<file path="src/rtl/mux_n_pipe.sv">
// mux_n_pipe: selects one of NUM_IN words and queues it through a
// two-entry skid buffer so that in_ready is a pure function of state.
//
// Ports
//   clk        rising-edge clock
//   reset      synchronous, active-high; empties the buffer and zeroes data
//   in_data    NUM_IN packed words, word k at [k*WIDTH +: WIDTH]
//   in_sel     index of the word to capture
//   in_valid   upstream beat present
//   in_ready   buffer has room (depends on state only)
//   flush      discards all held beats; the concurrent beat is dropped
//   out_data   selected word of the head beat
//   out_err    head beat had an out-of-range select (its data is zero)
//   out_valid  head beat present
//   out_ready  downstream accepts the head beat
//   occupancy  number of held beats, 0..2
module mux_n_pipe #(
  parameter int WIDTH  = 64,
  parameter int NUM_IN = 4,
  parameter int SEL_W  = 2
) (
  input  logic                    clk,
  input  logic                    reset,
  input  logic [NUM_IN*WIDTH-1:0] in_data,
  input  logic [SEL_W-1:0]        in_sel,
  input  logic                    in_valid,
  output logic                    in_ready,
  input  logic                    flush,
  output logic [WIDTH-1:0]        out_data,
  output logic                    out_err,
  output logic                    out_valid,
  input  logic                    out_ready,
  output logic [1:0]              occupancy
);

  localparam int unsigned NUM_IN_U = NUM_IN;

  typedef enum logic [1:0] {
    EMPTY = 2'd0,
    HALF  = 2'd1,
    FULL  = 2'd2
  } state_t;

  state_t             state_q, state_d;
  logic [WIDTH-1:0]   main_data_q, main_data_d;
  logic               main_err_q, main_err_d;
  logic [WIDTH-1:0]   skid_data_q, skid_data_d;
  logic               skid_err_q, skid_err_d;

  logic [WIDTH-1:0]   cap_data;
  logic               cap_err;
  logic               accept;
  logic               deq;

  // Word select; an index with no matching word yields zero data and err=1.
  always_comb begin
    cap_data = '0;
    cap_err  = 1'b1;
    for (int unsigned k = 0; k < NUM_IN_U; k++) begin
      if (in_sel == SEL_W'(k)) begin
        cap_data = in_data[k*WIDTH +: WIDTH];
        cap_err  = 1'b0;
      end
    end
  end

  // Handshake outputs decoded from the state register only.
  always_comb begin
    in_ready  = 1'b1;
    out_valid = 1'b0;
    occupancy = 2'd0;
    case (state_q)
      EMPTY: begin
        in_ready  = 1'b1;
        out_valid = 1'b0;
        occupancy = 2'd0;
      end
      HALF: begin
        in_ready  = 1'b1;
        out_valid = 1'b1;
        occupancy = 2'd1;
      end
      FULL: begin
        in_ready  = 1'b0;
        out_valid = 1'b1;
        occupancy = 2'd2;
      end
      default: begin
        in_ready  = 1'b1;
        out_valid = 1'b0;
        occupancy = 2'd0;
      end
    endcase
  end

  assign accept = in_valid && in_ready && !flush;
  assign deq    = out_valid && out_ready && !flush;

  always_comb begin
    state_d     = state_q;
    main_data_d = main_data_q;
    main_err_d  = main_err_q;
    skid_data_d = skid_data_q;
    skid_err_d  = skid_err_q;
    case (state_q)
      EMPTY: begin
        if (accept) begin
          main_data_d = cap_data;
          main_err_d  = cap_err;
          state_d     = HALF;
        end
      end
      HALF: begin
        if (accept && !deq) begin
          skid_data_d = cap_data;
          skid_err_d  = cap_err;
          state_d     = FULL;
        end else if (accept && deq) begin
          // Head leaves this cycle, so the new beat becomes the head directly.
          main_data_d = cap_data;
          main_err_d  = cap_err;
        end else if (deq) begin
          state_d = EMPTY;
        end
      end
      FULL: begin
        if (deq) begin
          main_data_d = skid_data_q;
          main_err_d  = skid_err_q;
          state_d     = HALF;
        end
      end
      default: state_d = EMPTY;
    endcase
    // Flush only clears the state; data registers keep stale contents.
    if (flush) begin
      state_d = EMPTY;
    end
  end

  always_ff @(posedge clk) begin
    if (reset) begin
      state_q     <= EMPTY;
      main_data_q <= '0;
      main_err_q  <= 1'b0;
      skid_data_q <= '0;
      skid_err_q  <= 1'b0;
    end else begin
      state_q     <= state_d;
      main_data_q <= main_data_d;
      main_err_q  <= main_err_d;
      skid_data_q <= skid_data_d;
      skid_err_q  <= skid_err_d;
    end
  end

  assign out_data = main_data_q;
  assign out_err  = main_err_q;

endmodule
</file>
<file path="config.mk">
export PLATFORM = ihp-sg13g2
export DESIGN_NAME = mux_n_pipe
export DESIGN_NICKNAME = d
export VERILOG_FILES = /design/src/rtl/mux_n_pipe.sv
export SDC_FILE = /design/constraint.sdc
export NUM_CORES = 1
export LEC_CHECK = 0
export BUFFER_PORTS_ARGS = -buffer_cell sg13g2_buf_1
export CAP_MARGIN = 20
export CORE_MARGIN = 22
export CORE_UTILIZATION = 25
export DETAILED_ROUTE_END_ITERATION = 6
export PLACE_DENSITY = 0.57
export SKIP_LAST_GASP = 1
export SYNTH_ARGS = -nofsm -noshare
export SYNTH_HDL_FRONTEND = slang
export SYNTH_SLANG_ARGS = --single-unit
</file>
<file path="constraint.sdc">
create_clock -name clk -period 2 [get_ports clk]
set_input_delay 0.1 -clock clk [delete_from_list [all_inputs] [get_ports clk]]
set_output_delay 0.1 -clock clk [all_outputs]
set_load 0.01 [all_outputs]
</file>
<file path="ihp-sg13g2_excerpts/config.mk">
# Excerpt of ihp-sg13g2/config.mk
# A value set with ?= is a default, which the design's own settings replace.
export DONT_USE_CELLS += \
sg13g2_lgcp_1 \
sg13g2_sighold \
sg13g2_slgcp_1 \
sg13g2_dfrbp_2
export CORE_MARGIN ?= 17.5
export PLACE_DENSITY ?= 0.65
export MIN_ROUTING_LAYER    ?= Metal2
export MAX_ROUTING_LAYER    ?= Metal5
</file>
<file path="ihp-sg13g2_excerpts/tech.lef">
# Excerpt of ihp-sg13g2/lef/sg13g2_tech.lef
LAYER Metal1
  TYPE ROUTING ;
  DIRECTION HORIZONTAL ;
  PITCH 0.42 ;
  WIDTH 0.16 ;
END Metal1
LAYER Metal2
  TYPE ROUTING ;
  DIRECTION VERTICAL ;
  PITCH 0.48 ;
  WIDTH 0.20 ;
END Metal2
LAYER Metal3
  TYPE ROUTING ;
  DIRECTION HORIZONTAL ;
  PITCH 0.42 ;
  WIDTH 0.20 ;
END Metal3
LAYER Metal4
  TYPE ROUTING ;
  DIRECTION VERTICAL ;
  PITCH 0.48 ;
  WIDTH 0.20 ;
END Metal4
LAYER Metal5
  TYPE ROUTING ;
  DIRECTION HORIZONTAL ;
  PITCH 0.42 ;
  WIDTH 0.20 ;
END Metal5
# Excerpt of ihp-sg13g2/lef/sg13g2_stdcell.lef
SITE CoreSite
  CLASS CORE ;
  SIZE 0.48 BY 3.78 ;
END CoreSite
</file>
<file path="ihp-sg13g2_excerpts/setRC.tcl">
# Excerpt of ihp-sg13g2/setRC.tcl
# kohm/um and pF/um, for estimates until the routed wires are extracted.
set_layer_rc -layer Metal2 -resistance 2.53519E-03 -capacitance 1.69121E-04
set_layer_rc -layer Metal3 -resistance 1.54329E-03 -capacitance 1.82832E-04
set_layer_rc -layer Metal4 -resistance 6.31424E-04 -capacitance 1.66454E-04
set_layer_rc -layer Metal5 -resistance 6.84051E-04 -capacitance 8.57431E-05
set_wire_rc -signal -resistance 2.07259E-03 -capacitance 1.73072E-04
set_wire_rc -clock -resistance 2.48603E-03 -capacitance 1.44812E-04
</file>
<file path="ihp-sg13g2_excerpts/cells.lib">
/* Parts of the Liberty data used for synthesis and timing (excerpt, values as in the source). It
   holds, for a selection of cell families, the type with the most total area after synthesis (run
   1). Some cells of the worst setup path after synthesis (run 1) are included. Some of that path's
   arcs have their delay table, with only the index points near the path's slews and loads. Of an
   arc's conditions, only those that set its delay on the path are kept. Further tables are
   examples, with their first few index points only. Other cells, attributes and tables are omitted.
   */
/* ihp-sg13g2/lib/sg13g2_stdcell_typ_1p20V_25C.lib */
library (sg13g2_stdcell_typ_1p20V_25C) {
  delay_model : table_lookup;
  capacitive_load_unit (1,pf);
  leakage_power_unit : "1pW";
  time_unit : "1ns";
  voltage_unit : "1V";
  input_threshold_pct_fall : 50;
  input_threshold_pct_rise : 50;
  nom_temperature : 25;
  nom_voltage : 1.2;
  output_threshold_pct_fall : 50;
  output_threshold_pct_rise : 50;
  slew_lower_threshold_pct_fall : 20;
  slew_lower_threshold_pct_rise : 20;
  slew_upper_threshold_pct_fall : 80;
  slew_upper_threshold_pct_rise : 80;
  operating_conditions (sg13g2_stdcell_typ_1p20V_25C) {
    process : 1;
    temperature : 25;
    voltage : 1.2;
  }
  lu_table_template (TIMING_DELAY_7x7ds1) {
    variable_1 : input_net_transition;
    variable_2 : total_output_net_capacitance;
  }
  power_lut_template (passive_POWER_7x1ds1) {
    variable_1 : input_transition_time;
  }
  cell (sg13g2_a221oi_1) {
    area : 14.5152;
    cell_leakage_power : 157.856;
    pin (Y) {
      direction : "output";
      function : "!((A1*A2)+(B1*B2)+C1)";
      timing () {
        related_pin : "B1";
        timing_sense : negative_unate;
        timing_type : combinational;
        when : "(A1 * !A2 * B2 * !C1)";
        cell_fall (TIMING_DELAY_7x7ds1) {
          index_1 ("0.0186, 0.0966, 0.174");
          index_2 ("0.001, 0.0234");
          values ( \
            "0.0456987, 0.140543", \
            "0.0772352, 0.182867", \
            "0.0973099, 0.22022" \
          );
        }
      }
      timing () {
        related_pin : "B2";
        timing_sense : negative_unate;
        timing_type : combinational;
        when : "(A1 * !A2 * B1 * !C1)";
        cell_rise (TIMING_DELAY_7x7ds1) {
          index_1 ("0.0186, 0.0966");
          index_2 ("0.001, 0.0234");
          values ( \
            "0.107336, 0.3069", \
            "0.136267, 0.33759" \
          );
        }
      }
    }
    pin (A1) {
      direction : "input";
      capacitance : 0.00296655;
    }
    pin (A2) {
      direction : "input";
      capacitance : 0.00300247;
    }
    pin (B1) {
      direction : "input";
      capacitance : 0.00292453;
    }
    pin (B2) {
      direction : "input";
      capacitance : 0.00302059;
    }
    pin (C1) {
      direction : "input";
      capacitance : 0.0028559;
    }
  }
  cell (sg13g2_buf_8) {
    area : 23.5872;
    pin (X) {
      direction : "output";
      function : "A";
      timing () {
        related_pin : "A";
        timing_sense : positive_unate;
        timing_type : combinational;
        cell_rise (TIMING_DELAY_7x7ds1) {
          index_1 ("0.0186, 0.0966");
          index_2 ("0.001, 0.1872");
          values ( \
            "0.0558704, 0.128711", \
            "0.0936785, 0.167695" \
          );
        }
      }
    }
    pin (A) {
      direction : "input";
      capacitance : 0.00856578;
    }
  }
  cell (sg13g2_dfrbpq_1) {
    area : 48.9888;
    cell_leakage_power : 510.516;
    pin (Q) {
      direction : "output";
      function : "IQ";
      timing () {
        related_pin : "CLK";
        timing_sense : non_unate;
        timing_type : rising_edge;
        cell_rise (TIMING_DELAY_7x7ds1) {
          index_1 ("0.0186, 0.0966, 0.174");
          index_2 ("0.001, 0.0234");
          values ( \
            "0.156312, 0.221556", \
            "0.193883, 0.259702", \
            "0.219552, 0.28525" \
          );
        }
      }
    }
    pin (CLK) {
      direction : "input";
      capacitance : 0.00276968;
      internal_power () {
        rise_power (passive_POWER_7x1ds1) {
          index_1 ("0.0186, 0.0966");
          values ( \
            "0.0110468, 0.0106605" \
          );
        }
      }
    }
    pin (D) {
      direction : "input";
      capacitance : 0.00141962;
    }
    pin (RESET_B) {
      direction : "input";
      capacitance : 0.00508666;
    }
    ff (IQ,IQN) {
      clear : "RESET_B'";
      clocked_on : "CLK";
      next_state : "D";
    }
  }
  cell (sg13g2_inv_4) {
    area : 10.8864;
    pin (Y) {
      direction : "output";
      function : "!(A)";
      timing () {
        related_pin : "A";
        timing_sense : negative_unate;
        timing_type : combinational;
        cell_fall (TIMING_DELAY_7x7ds1) {
          index_1 ("0.0186, 0.0966");
          index_2 ("0.001, 0.0936, 0.156");
          values ( \
            "0.0162646, 0.0721143, 0.106943", \
            "0.0319803, 0.117677, 0.155566" \
          );
        }
      }
    }
    pin (A) {
      direction : "input";
      capacitance : 0.0112211;
    }
  }
  cell (sg13g2_mux2_1) {
    area : 18.144;
    cell_leakage_power : 246.339;
    pin (X) {
      direction : "output";
      function : "(!S*A0)+(S*A1)";
    }
    pin (A0) {
      direction : "input";
      capacitance : 0.00278055;
    }
    pin (A1) {
      direction : "input";
      capacitance : 0.00288461;
    }
    pin (S) {
      direction : "input";
      capacitance : 0.00505031;
    }
  }
  cell (sg13g2_nand2b_1) {
    area : 9.072;
    pin (Y) {
      direction : "output";
      function : "!(!A_N*B)";
      timing () {
        related_pin : "A_N";
        timing_sense : positive_unate;
        timing_type : combinational;
        cell_rise (TIMING_DELAY_7x7ds1) {
          index_1 ("0.0186, 0.0966, 0.174");
          index_2 ("0.001, 0.0234, 0.039");
          values ( \
            "0.0520899, 0.117563, 0.161084", \
            "0.0854411, 0.151485, 0.195193", \
            "0.106475, 0.173123, 0.216762" \
          );
        }
      }
    }
    pin (A_N) {
      direction : "input";
      capacitance : 0.00224218;
    }
    pin (B) {
      direction : "input";
      capacitance : 0.00302537;
    }
  }
  cell (sg13g2_nor2_1) {
    area : 7.2576;
    pin (Y) {
      direction : "output";
      function : "!(A+B)";
      timing () {
        related_pin : "B";
        timing_sense : negative_unate;
        timing_type : combinational;
        cell_rise (TIMING_DELAY_7x7ds1) {
          index_1 ("0.0186, 0.0966");
          index_2 ("0.001, 0.0234");
          values ( \
            "0.0354437, 0.167884", \
            "0.0583183, 0.203188" \
          );
        }
      }
    }
    pin (A) {
      direction : "input";
      capacitance : 0.00304068;
    }
    pin (B) {
      direction : "input";
      capacitance : 0.00291906;
    }
  }
}
</file>
Word-level counts from Yosys, hierarchy flattened:

Cells that the tools add are included.

* reductions and logical operators: 16
* mux-type cells: 27
* eq/ne operators: 11

Operator list (number)
* 64-bit 2-to-1 mux: 8
* 64-bit one-hot mux with 3 select lines: 1
* 1-bit 2-to-1 mux: 10
* 2-bit 2-to-1 mux: 5
* 2-bit inequality test (second input constant): 4
* 2-bit equality test (second input constant): 3
* 1-bit logical AND: 6
* 3-bit inequality test (second input constant): 2
* 2-bit one-hot mux with 3 select lines: 1
* 5-bit AND reduction: 1
* 2-bit by 1-bit equality test with 1-bit output (second input constant): 2
* 2-bit logical NOT: 2
* 2-bit one-hot mux with 2 select lines: 1
* 4-bit AND reduction: 1
* 2-bit OR reduction: 2
* 1-bit one-hot mux with 3 select lines: 1
* 3-bit nonzero test: 1
* 1-bit logical NOT: 2
* 2-bit AND reduction: 1

* input bits: 263
* logic and storage cells: 59
* output and inout port bits: 69
* flip-flop bits (word level): 132

Depth between registers and ports, before layout:

Gate-level depths: netlist (run 1).

* depth after elaboration: 9
* gate-level depth with buffers: 9
* depth with buffers taken out: 5

Least setup slack after synthesis (run 1):

OpenSTA, ideal clock, no wires.

* path type: register -> register
* from: register state_q[0]
* to: register main_data_q[25] (netlist: out_data[25])
* arrival: 870 ps
* period minus slack after synthesis: 1009 ps
* path buffers: 3
* required time: 1861 ps
* library setup time: 139 ps
* stages on the path, launching flop included: 9
* setup slack: 991 ps
* cells stage by stage: dfrbpq_1 > nand2b_1 > buf_8 > inv_4 > nor2_1 > buf_8 > buf_8 > a221oi_1 > a221oi_1

* cells in the longest elaborated chain, start to end: 9
* elaborated cells on any way between the ends: 20
* those cells by class: eq/ne (6); mux (3); reduce/logical (11)

RTL lines
* from (decl): line 44 `state_t state_q, state_d;`
* from (signal assigned): line 149 `state_q <= state_d;`
* 2-bit equality test / 2-bit by 1-bit equality test with 1-bit output (equally long branches): line 72, 105
* 2-bit OR reduction (no source line)
* 1-bit 2-to-1 mux: line 72 `case (state_q)`
* 1-bit logical AND (2 in a row): line 97 `assign deq = out_valid && out_ready && !flush;`
* 1-bit logical NOT: line 114 `if (accept && !deq) begin`
* 1-bit logical AND: line 114
* 2-bit inequality test (no source line)
* 5-bit AND reduction (no source line)
* to (signal assigned): line 150 `main_data_q <= main_data_d;`
* to (decl): line 45 `logic [WIDTH-1:0] main_data_q, main_data_d;`

Several ways; a longest one is shown, not always the timed one.
A chain may end at the register's enable or synchronous reset.

Worst setup path after layout (run 1):

* from: register state_q[0]
* to: register main_data_q[53] (netlist: out_data[53])

The elaborated chain is that of the path after synthesis.

Use of the excerpt's cells after synthesis (run 1):

Cells by type
* dfrbpq_1: number 130, area of all instances 6368.5 um2
* mux2_1: number 128, area of all instances 2322.4 um2
* a221oi_1: number 81, area of all instances 1175.7 um2
* nand2b_1: number 115, area of all instances 1043.3 um2
* buf_8: number 14, area of all instances 330.2 um2
* nor2_1: number 2, area of all instances 14.5 um2
* inv_4: number 1, area of all instances 10.9 um2
* other types (19): number 443, area of all instances 4655.8 um2
* all cells: number 914, area of all instances 15921.4 um2

Worst setup path after synthesis (run 1), arc by arc:

OpenSTA, ideal clock, no wires.

* path type: register -> register
* clock arrival at the launching flip-flop: 0.0000 ns

Arcs
* dfrbpq_1: pins CLK->Q, edges rise->rise, input transition 0.0000 ns, output load 0.0198 pF, arc delay 0.2021 ns, output arrival 0.2021 ns
* nand2b_1: pins A_N->Y, edges rise->rise, input transition 0.0894 ns, output load 0.0087 pF, arc delay 0.1051 ns, output arrival 0.3072 ns
* buf_8: pins A->X, edges rise->rise, input transition 0.0578 ns, output load 0.0199 pF, arc delay 0.0823 ns, output arrival 0.3895 ns
* inv_4: pins A->Y, edges rise->fall, input transition 0.0253 ns, output load 0.0157 pF, arc delay 0.0269 ns, output arrival 0.4164 ns
* nor2_1: pins B->Y, edges fall->rise, input transition 0.0194 ns, output load 0.0087 pF, arc delay 0.0813 ns, output arrival 0.4977 ns
* buf_8: pins A->X, edges rise->rise, input transition 0.0900 ns, output load 0.0397 pF, arc delay 0.1058 ns, output arrival 0.6035 ns
* buf_8: pins A->X, edges rise->rise, input transition 0.0360 ns, output load 0.0293 pF, arc delay 0.0754 ns, output arrival 0.6790 ns
* a221oi_1: pins B1->Y, edges rise->fall, input transition 0.0288 ns, output load 0.0030 pF, arc delay 0.0582 ns, output arrival 0.7372 ns
* a221oi_1: pins B2->Y, edges fall->rise, input transition 0.0772 ns, output load 0.0014 pF, arc delay 0.1327 ns, output arrival 0.8700 ns

* arrival: 0.8700 ns
* required time: 1.8614 ns
* setup slack: 0.9914 ns

==> metrics, run 1 <==
Yosys Warn Count=1; Inst Count DP=around 1400; MaxCap Viol Count=0; PortBufs=330; DRC Markers=0; worst-margin pin slew=0.348 ns; core area=around 63000 µm²; TritonCTS Buffers=approximately 50; largest net degree at the start of global routing=17; outcome=complete, but fails checks; worst skew pair latency=about 0.37 ns; Routed Antenna Nets=0; crit path DAT=~1.7 ns; crit end category=flop; Non-Filler Instances=approximately 1500; LEAKAGE=about 2.7 µW; Setup Buffers After CTS=0; Metal4 WL=786 µm; Peak Freq=0.678 GHz; Syn Inst Count=about 910; area leader, netlist=dfrbpq_1; syn_area_per_cell=17.4 µm²; Via Count=8436; final setup violation count=0; Area Overhead vs Synth=29.6%; kind of critical path=flop to flop; area of the die=approximately 90000 µm²; DR WL Metal3=20600 µm; Area after DPL=19100 µm²; #FFs+latches synth=130; vias in the first global route=9044; Mapped Area=roughly 16000 µm²; tapcell count=0; pwr/cell area=386 nW/µm²; WP data required=2.24 ns; initial core utilization=25.3%; endpoints failing hold=0; max-fanout violation count=1; routed len/inst=31.2 µm; final worst path period share=73.7%; row count=66; ratio of cells with drive above 1 in the final layout=4.68%; CTS clk-pin slew, worst paths=0.03 ns; hold_ws=0.0580 ns; synth top area cells=dfrbpq_1 40%, mux2_1 15%, a221oi_1 7.4%; CP max FO=8; CTS tree=done; failing checks=max-fanout violations; utilization after layout=32.8%; clock buffer depth=3; I/O pin count=332; Die W=296 µm; Slew headroom=between 80% and 90%; HPWL Detailed=38500 µm; drt initial violations=403; Post-synth top flop=dfrbpq_1; top-area cell type share of the netlist area=around 40%; antenna cells=0; count of cell types in the netlist=26; Sum Neg Setup Slack=0 ns; Seq/Total Area, Yosys=40.0%; post-DR vias/cell=5.72; startpoint types=flop; routed wire length=roughly 46000 µm; Worst Hold Class=input pin to flop; Peak VDD IR=roughly 17 mV; Setup Skew=0.00628 ns; routability cong.=0.605; fin area=around 21000 µm²; Max Slew Vio Count=0; Root Driver=buf_8; # H-tree levels=5; initial antenna violation count=0; CTS Sinks=130; drt first pass iters=4; global-route wire length before repair=68000 µm; RSZ-0062 raised after global routing=no; Routed Metal2 length=24700 µm; Overall Global Routing Usage=under 10%; Final Net Count=roughly 1700; chip height=roughly 300 µm; global route overflow=0; crit path time final=1.47 ns
-- synthesized netlist by cell type (22+ instances only) --
| cell | n |
|---|---|
| buf_4 | 22 |
| a21oi_1 | 67 |
| buf_1 | 35 |
| mux2_1 | 128 |
| nand2b_1 | 115 |
| dfrbpq_1 | 130 |
| nand2_1 | 66 |
| a21o_1 | 81 |
| and3_1 | 64 |
| a22oi_1 | 48 |
| a221oi_1 | 81 |
| buf_2 | 25 |
-- cell families after synthesis --
| kind of cell | share of synthesized area [%] |
|---|---|
| DFF | 40.0 |
| other | 0.0912 |
| muxes | 14.6 |
| AOI/OAI and AO/OA | 21.0 |
| and+or+nand+nor | 15.4 |
| buffers and inverters | 8.96 |
-- final timing paths --
kind                              startpoint           end  slack (ns)  depth (start not counted)
worst min register to register  out_data[35]  out_data[35]        0.30                          2
worst max-delay path              state_q[0]  out_data[53]        0.53                          8
worst max register to register    state_q[0]  out_data[53]        0.53                          8
worst min-delay path                in_valid    state_q[0]        0.06                          4
-- power by group --
group	internal, µW	switching [µW]
Clock	2370	1010
Sequential	3660	36.9
Combinational	423	469
Total	6450	1510
-- routing by layer --
metal	vias up	global-route usage [%]	share of wire (%)
Metal5	-	0	0
Metal1	4457	-	-
Metal2	3854	16.9	54
Metal4	0	0	1.7
Metal3	125	11.0	45
-- sequential cells by signal, indices dropped and copies added (netlist names) --
name	flops
state_q	2
skid_data_q	64
out_data	64
-- timing repair --
action                    in CTS  in global routing
hold buffers                   1                  0
gates resized for setup        0                  0
hold endpoints to repair       1                  0
-- worst max-delay path: stages (launching register included) --
cell,delay (ns)
dfrbpq_1,0.21
nand2b_1,0.17
inv_4,0.07
nor2_1,0.05
buf_2,0.15
buf_1,0.17
buf_1,0.18
a221oi_1,0.23
a22oi_1,0.11
-- metrics by stage --
| stage | total power [µW] | setup WS (ns) |
|---|---|---|
| after floorplan | 4300 | 0.991 |
| after global placement | 4610 | 0.493 |
| after detailed placement | 4620 | 0.489 |
| after CTS | 8040 | 0.514 |
| after global routing | 8280 | 0.383 |
| final | 7970 | 0.526 |
-- cells in the final DEF (no fill, tap or decap), drive strengths merged --
master,synthesis,layout
tiehi,1,130
inv,20,22
or4,1,1
and3,64,64
a221oi,81,81
tielo,1,1
nor4,1,1
dlygate4sd3,0,1
a21o,81,81
or2,3,3
buf,100,528
nor2,3,3
nand2,66,66
o21ai,1,1
dfrbpq,130,130
a22oi,48,48
nor3,1,1
nor2b,2,2
nand2b,115,115
a21oi,67,67
mux2,128,128
-- layout make-up --
class	instances	area, µm²
clock buffers	49	1500
clock inverters	2	10.9
fillers	4188	42200
inverters	20	114
multi-input cells	662	8110
flip-flops and latches	130	6370
tie cells	131	951
repair buffers	480	3570
No activity file was read; power rests on OpenSTA's default activity.
==> run 2: changes to the inputs <==
ABC_AREA = 1   (was unset)
PLACE_DENSITY = 0.56   (was 0.57)
clock period = 1.53 ns   (was 2 ns; I/O delays follow)
==> run 2 against run 1 <==
The flow still finishes with violations (max-fanout violations). Setup slack got worse by 0.38 ns. Hold slack got worse by 0.025 ns. Power increased by 31%. Core utilization increased by 0.14 points. Sequential share of layout area decreased by 2.0 points. Synthesized area increased by 6.6%. Critical path type unchanged.
==> metrics, run 2 <==
Peak Freq=0.721 GHz (+6.3%); Via Count=9694 (+15%); DRC Markers=0 (unchanged); drt initial violations=415 (+3.0%); setup ws final=0.144 ns (-0.382 ns); worst-margin pin slew=0.279 ns (-0.0700 ns); ratio of cells with drive above 1 in the final layout=17.3% (+13 points); pwr/cell area=475 nW/µm² (+23%); CTS clk-pin slew, worst paths=0.02 ns (about the same); Area Overhead vs Synth=29.8%; #FFs+latches synth=130 (unchanged); clock buffer depth=3 (unchanged); Die W=305 µm (+2.8%); area of the die=92800 µm² (+5.6%); Worst Hold Class=input pin to flop; routed len/inst=25.3 µm (-19%); endpoints failing hold=0 (unchanged); MaxCap Viol Count=0 (unchanged); CTS Sinks=130 (unchanged); syn_area_per_cell=12.6 µm² (-28%); most common cell after layout, fill and taps aside=buf_1; crit end category=flop; Metal4 WL=1330 µm (+69%); Overall Global Routing Usage=6.87% (+0.024 points); Filler Cells Inserted=4632 (+11%); antenna cells=0 (unchanged); Setup Skew=0.00467 ns (-0.00160 ns); drt first pass iters=4 (unchanged); R2R depth=10 (+2); LEAKAGE=2.89 µW (+5.5%); dpl ws=0.155 ns (-0.334 ns); tapcell count=0 (unchanged); row count=68 (+3.0%); startpoint types=flop; CTS tree=done; largest net degree at the start of global routing=17 (unchanged); Root Driver=buf_8; worst skew pair latency=0.36 ns (about the same); Seq/Total Area, Yosys=37.5% (-2.5 points); top-area cell type share of the netlist area=37.5% (-2.5 points); outcome=complete, but fails checks; commonest cells in the synthesized netlist=339 x nand2_1, 141 x nor2_1, 136 x inv_1; RSZ-0062 raised after global routing=no; WP data required=1.77 ns (-0.47 ns); Syn Inst Count=1352 (+48%); HPWL Detailed=41400 µm (+7.4%); Mapped Area=17000 µm² (+6.6%); global route overflow=0 (unchanged); Routed Antenna Nets=0 (unchanged); core area=66900 µm² (+6.4%); vias in the first global route=10000 (+11%); crit path time final=1.39 ns (-0.0879 ns); initial core utilization=25.4% (+0.058 points); # H-tree levels=5 (unchanged); Slew headroom=88.9% (+2.8 points); Yosys Warn Count=1 (unchanged); Peak VDD IR=12.5 mV (-26%); final setup violation count=0 (unchanged); final worst path period share=90.6% (+17 points); initial antenna violation count=0 (unchanged); routability cong.=0.586 (-3.1%); CP max FO=8 (unchanged); I/O pin count=332 (unchanged); failing checks=max-fanout violations; crit path DAT=1.63 ns (-0.08 ns); Routed Metal2 length=26300 µm (+6.5%); Post-synth top flop=dfrbpq_1; kind of critical path=flop to flop; commonest non-fill, non-tap cells in the layout=443 x buf_1, 339 x nand2_1, 141 x nor2_1, 138 x inv_1; Sum Neg Setup Slack=0 ns (unchanged); PortBufs=330 (unchanged); routed wire length=48800 µm (+5.9%); chip height=305 µm (+2.8%); most frequent cell after synthesis=nand2_1; global-route wire length before repair=72400 µm (+6.4%); Max Slew Vio Count=0 (unchanged); DR WL Metal3=21200 µm (+2.9%); Final Net Count=2192 (+26%); worst hold stages=5 (+1); TritonCTS Buffers=49 (unchanged); area leader, netlist=dfrbpq_1; post-DR vias/cell=5.03 (-12%); max-fanout violation count=1 (unchanged); synth top area cells=dfrbpq_1 38%, nand2_1 14%, nand2_2 7.8%; count of cell types in the netlist=21 (-19%)
## run 2: cell types whose count changed after synthesis, moves of 117 or more
cell	change
inv_1	+117
mux2_1	-128
nand2_1	+273
o21ai_1	+128
nand2_2	+122
nor2_1	+139
nor2_2	+121
## run 2: stage by stage
stage	hold slack, ns	cells	cell area (µm²)	utilization, %	power (µW)
2_1_floorplan	0.196	1481	17900	-	5650
3_3_place_gp	0.298	1869	20400	30.5	6090
3_5_place_dp	0.296	1869	20400	30.5	6100
4_1_cts	0.00264	1928	22000	32.9	10600
5_1_grt	0.00859	1929	22000	33.0	10900
6_report	0.0328	1929	22000	33.0	10500
## run 2: cells by family (layout without fill, tap and decap cells)
logic type / Yosys count / count (layout) / synth area share, %
AO/OA/AOI/OAI: 194 / 194 / 10.4
buffers and inverters: 231 / 679 / 12.0
flip-flops: 130 / 130 / 37.5
other: 2 / 131 / 0.0855
AND/OR/NAND/NOR: 795 / 795 / 40.0
## run 2: area by class of cell
cell class	instances	area, µm²	share of cell area [%]
Sequential cell	130	6370	28.9
Clock inverter	2	10.9	0.0494
Clock buffer	49	1500	6.82
Timing Repair Buffer	490	3890	17.7
Inverter	138	758	3.44
Multi-Input combinational cell	989	8550	38.8
Tie cell	131	951	4.31
## run 2: report_power, final
part | internal [µW] | total, µW | switching, µW
Sequential | 4790 | 4830 | 45.3
Combinational | 463 | 1230 | 763
Clock | 3100 | 4410 | 1310
## run 2: worst max-delay path: stages, from the launching register on
cell and delay (ns):
dfrbpq_1 0.20, inv_1 0.05, nor2_1 0.14, buf_8 0.13, buf_1 0.16, buf_1 0.19, buf_1 0.17, nand2_1 0.08
nand3_1 0.06, nor2_2 0.05, nor2_2 0.05
## run 2: path summary, 6_finish.rpt
kind         slack (ns)              end       startpoint
max                0.14     out_data[48]       state_q[1]
min                0.03  skid_data_q[48]     in_data[176]
max reg2reg        0.14     out_data[48]       state_q[1]
min reg2reg        0.33  skid_data_q[17]  skid_data_q[17]
## run 2: repair_timing
item	in CTS	in global routing
hold buffers	8	1
setup buffers	0	0
resized for setup	0	0
hold endpoints to repair	7	1
## run 2: layer usage
| metal | track usage [%] | up-vias | share of wire [%] |
|---|---|---|---|
| Metal5 | 0 | - | 0 |
| Metal4 | 0.184 | 0 | 2.7 |
| Metal3 | 10.8 | 170 | 43 |
| Metal2 | 17.2 | 4254 | 54 |
| Metal1 | - | 5270 | - |
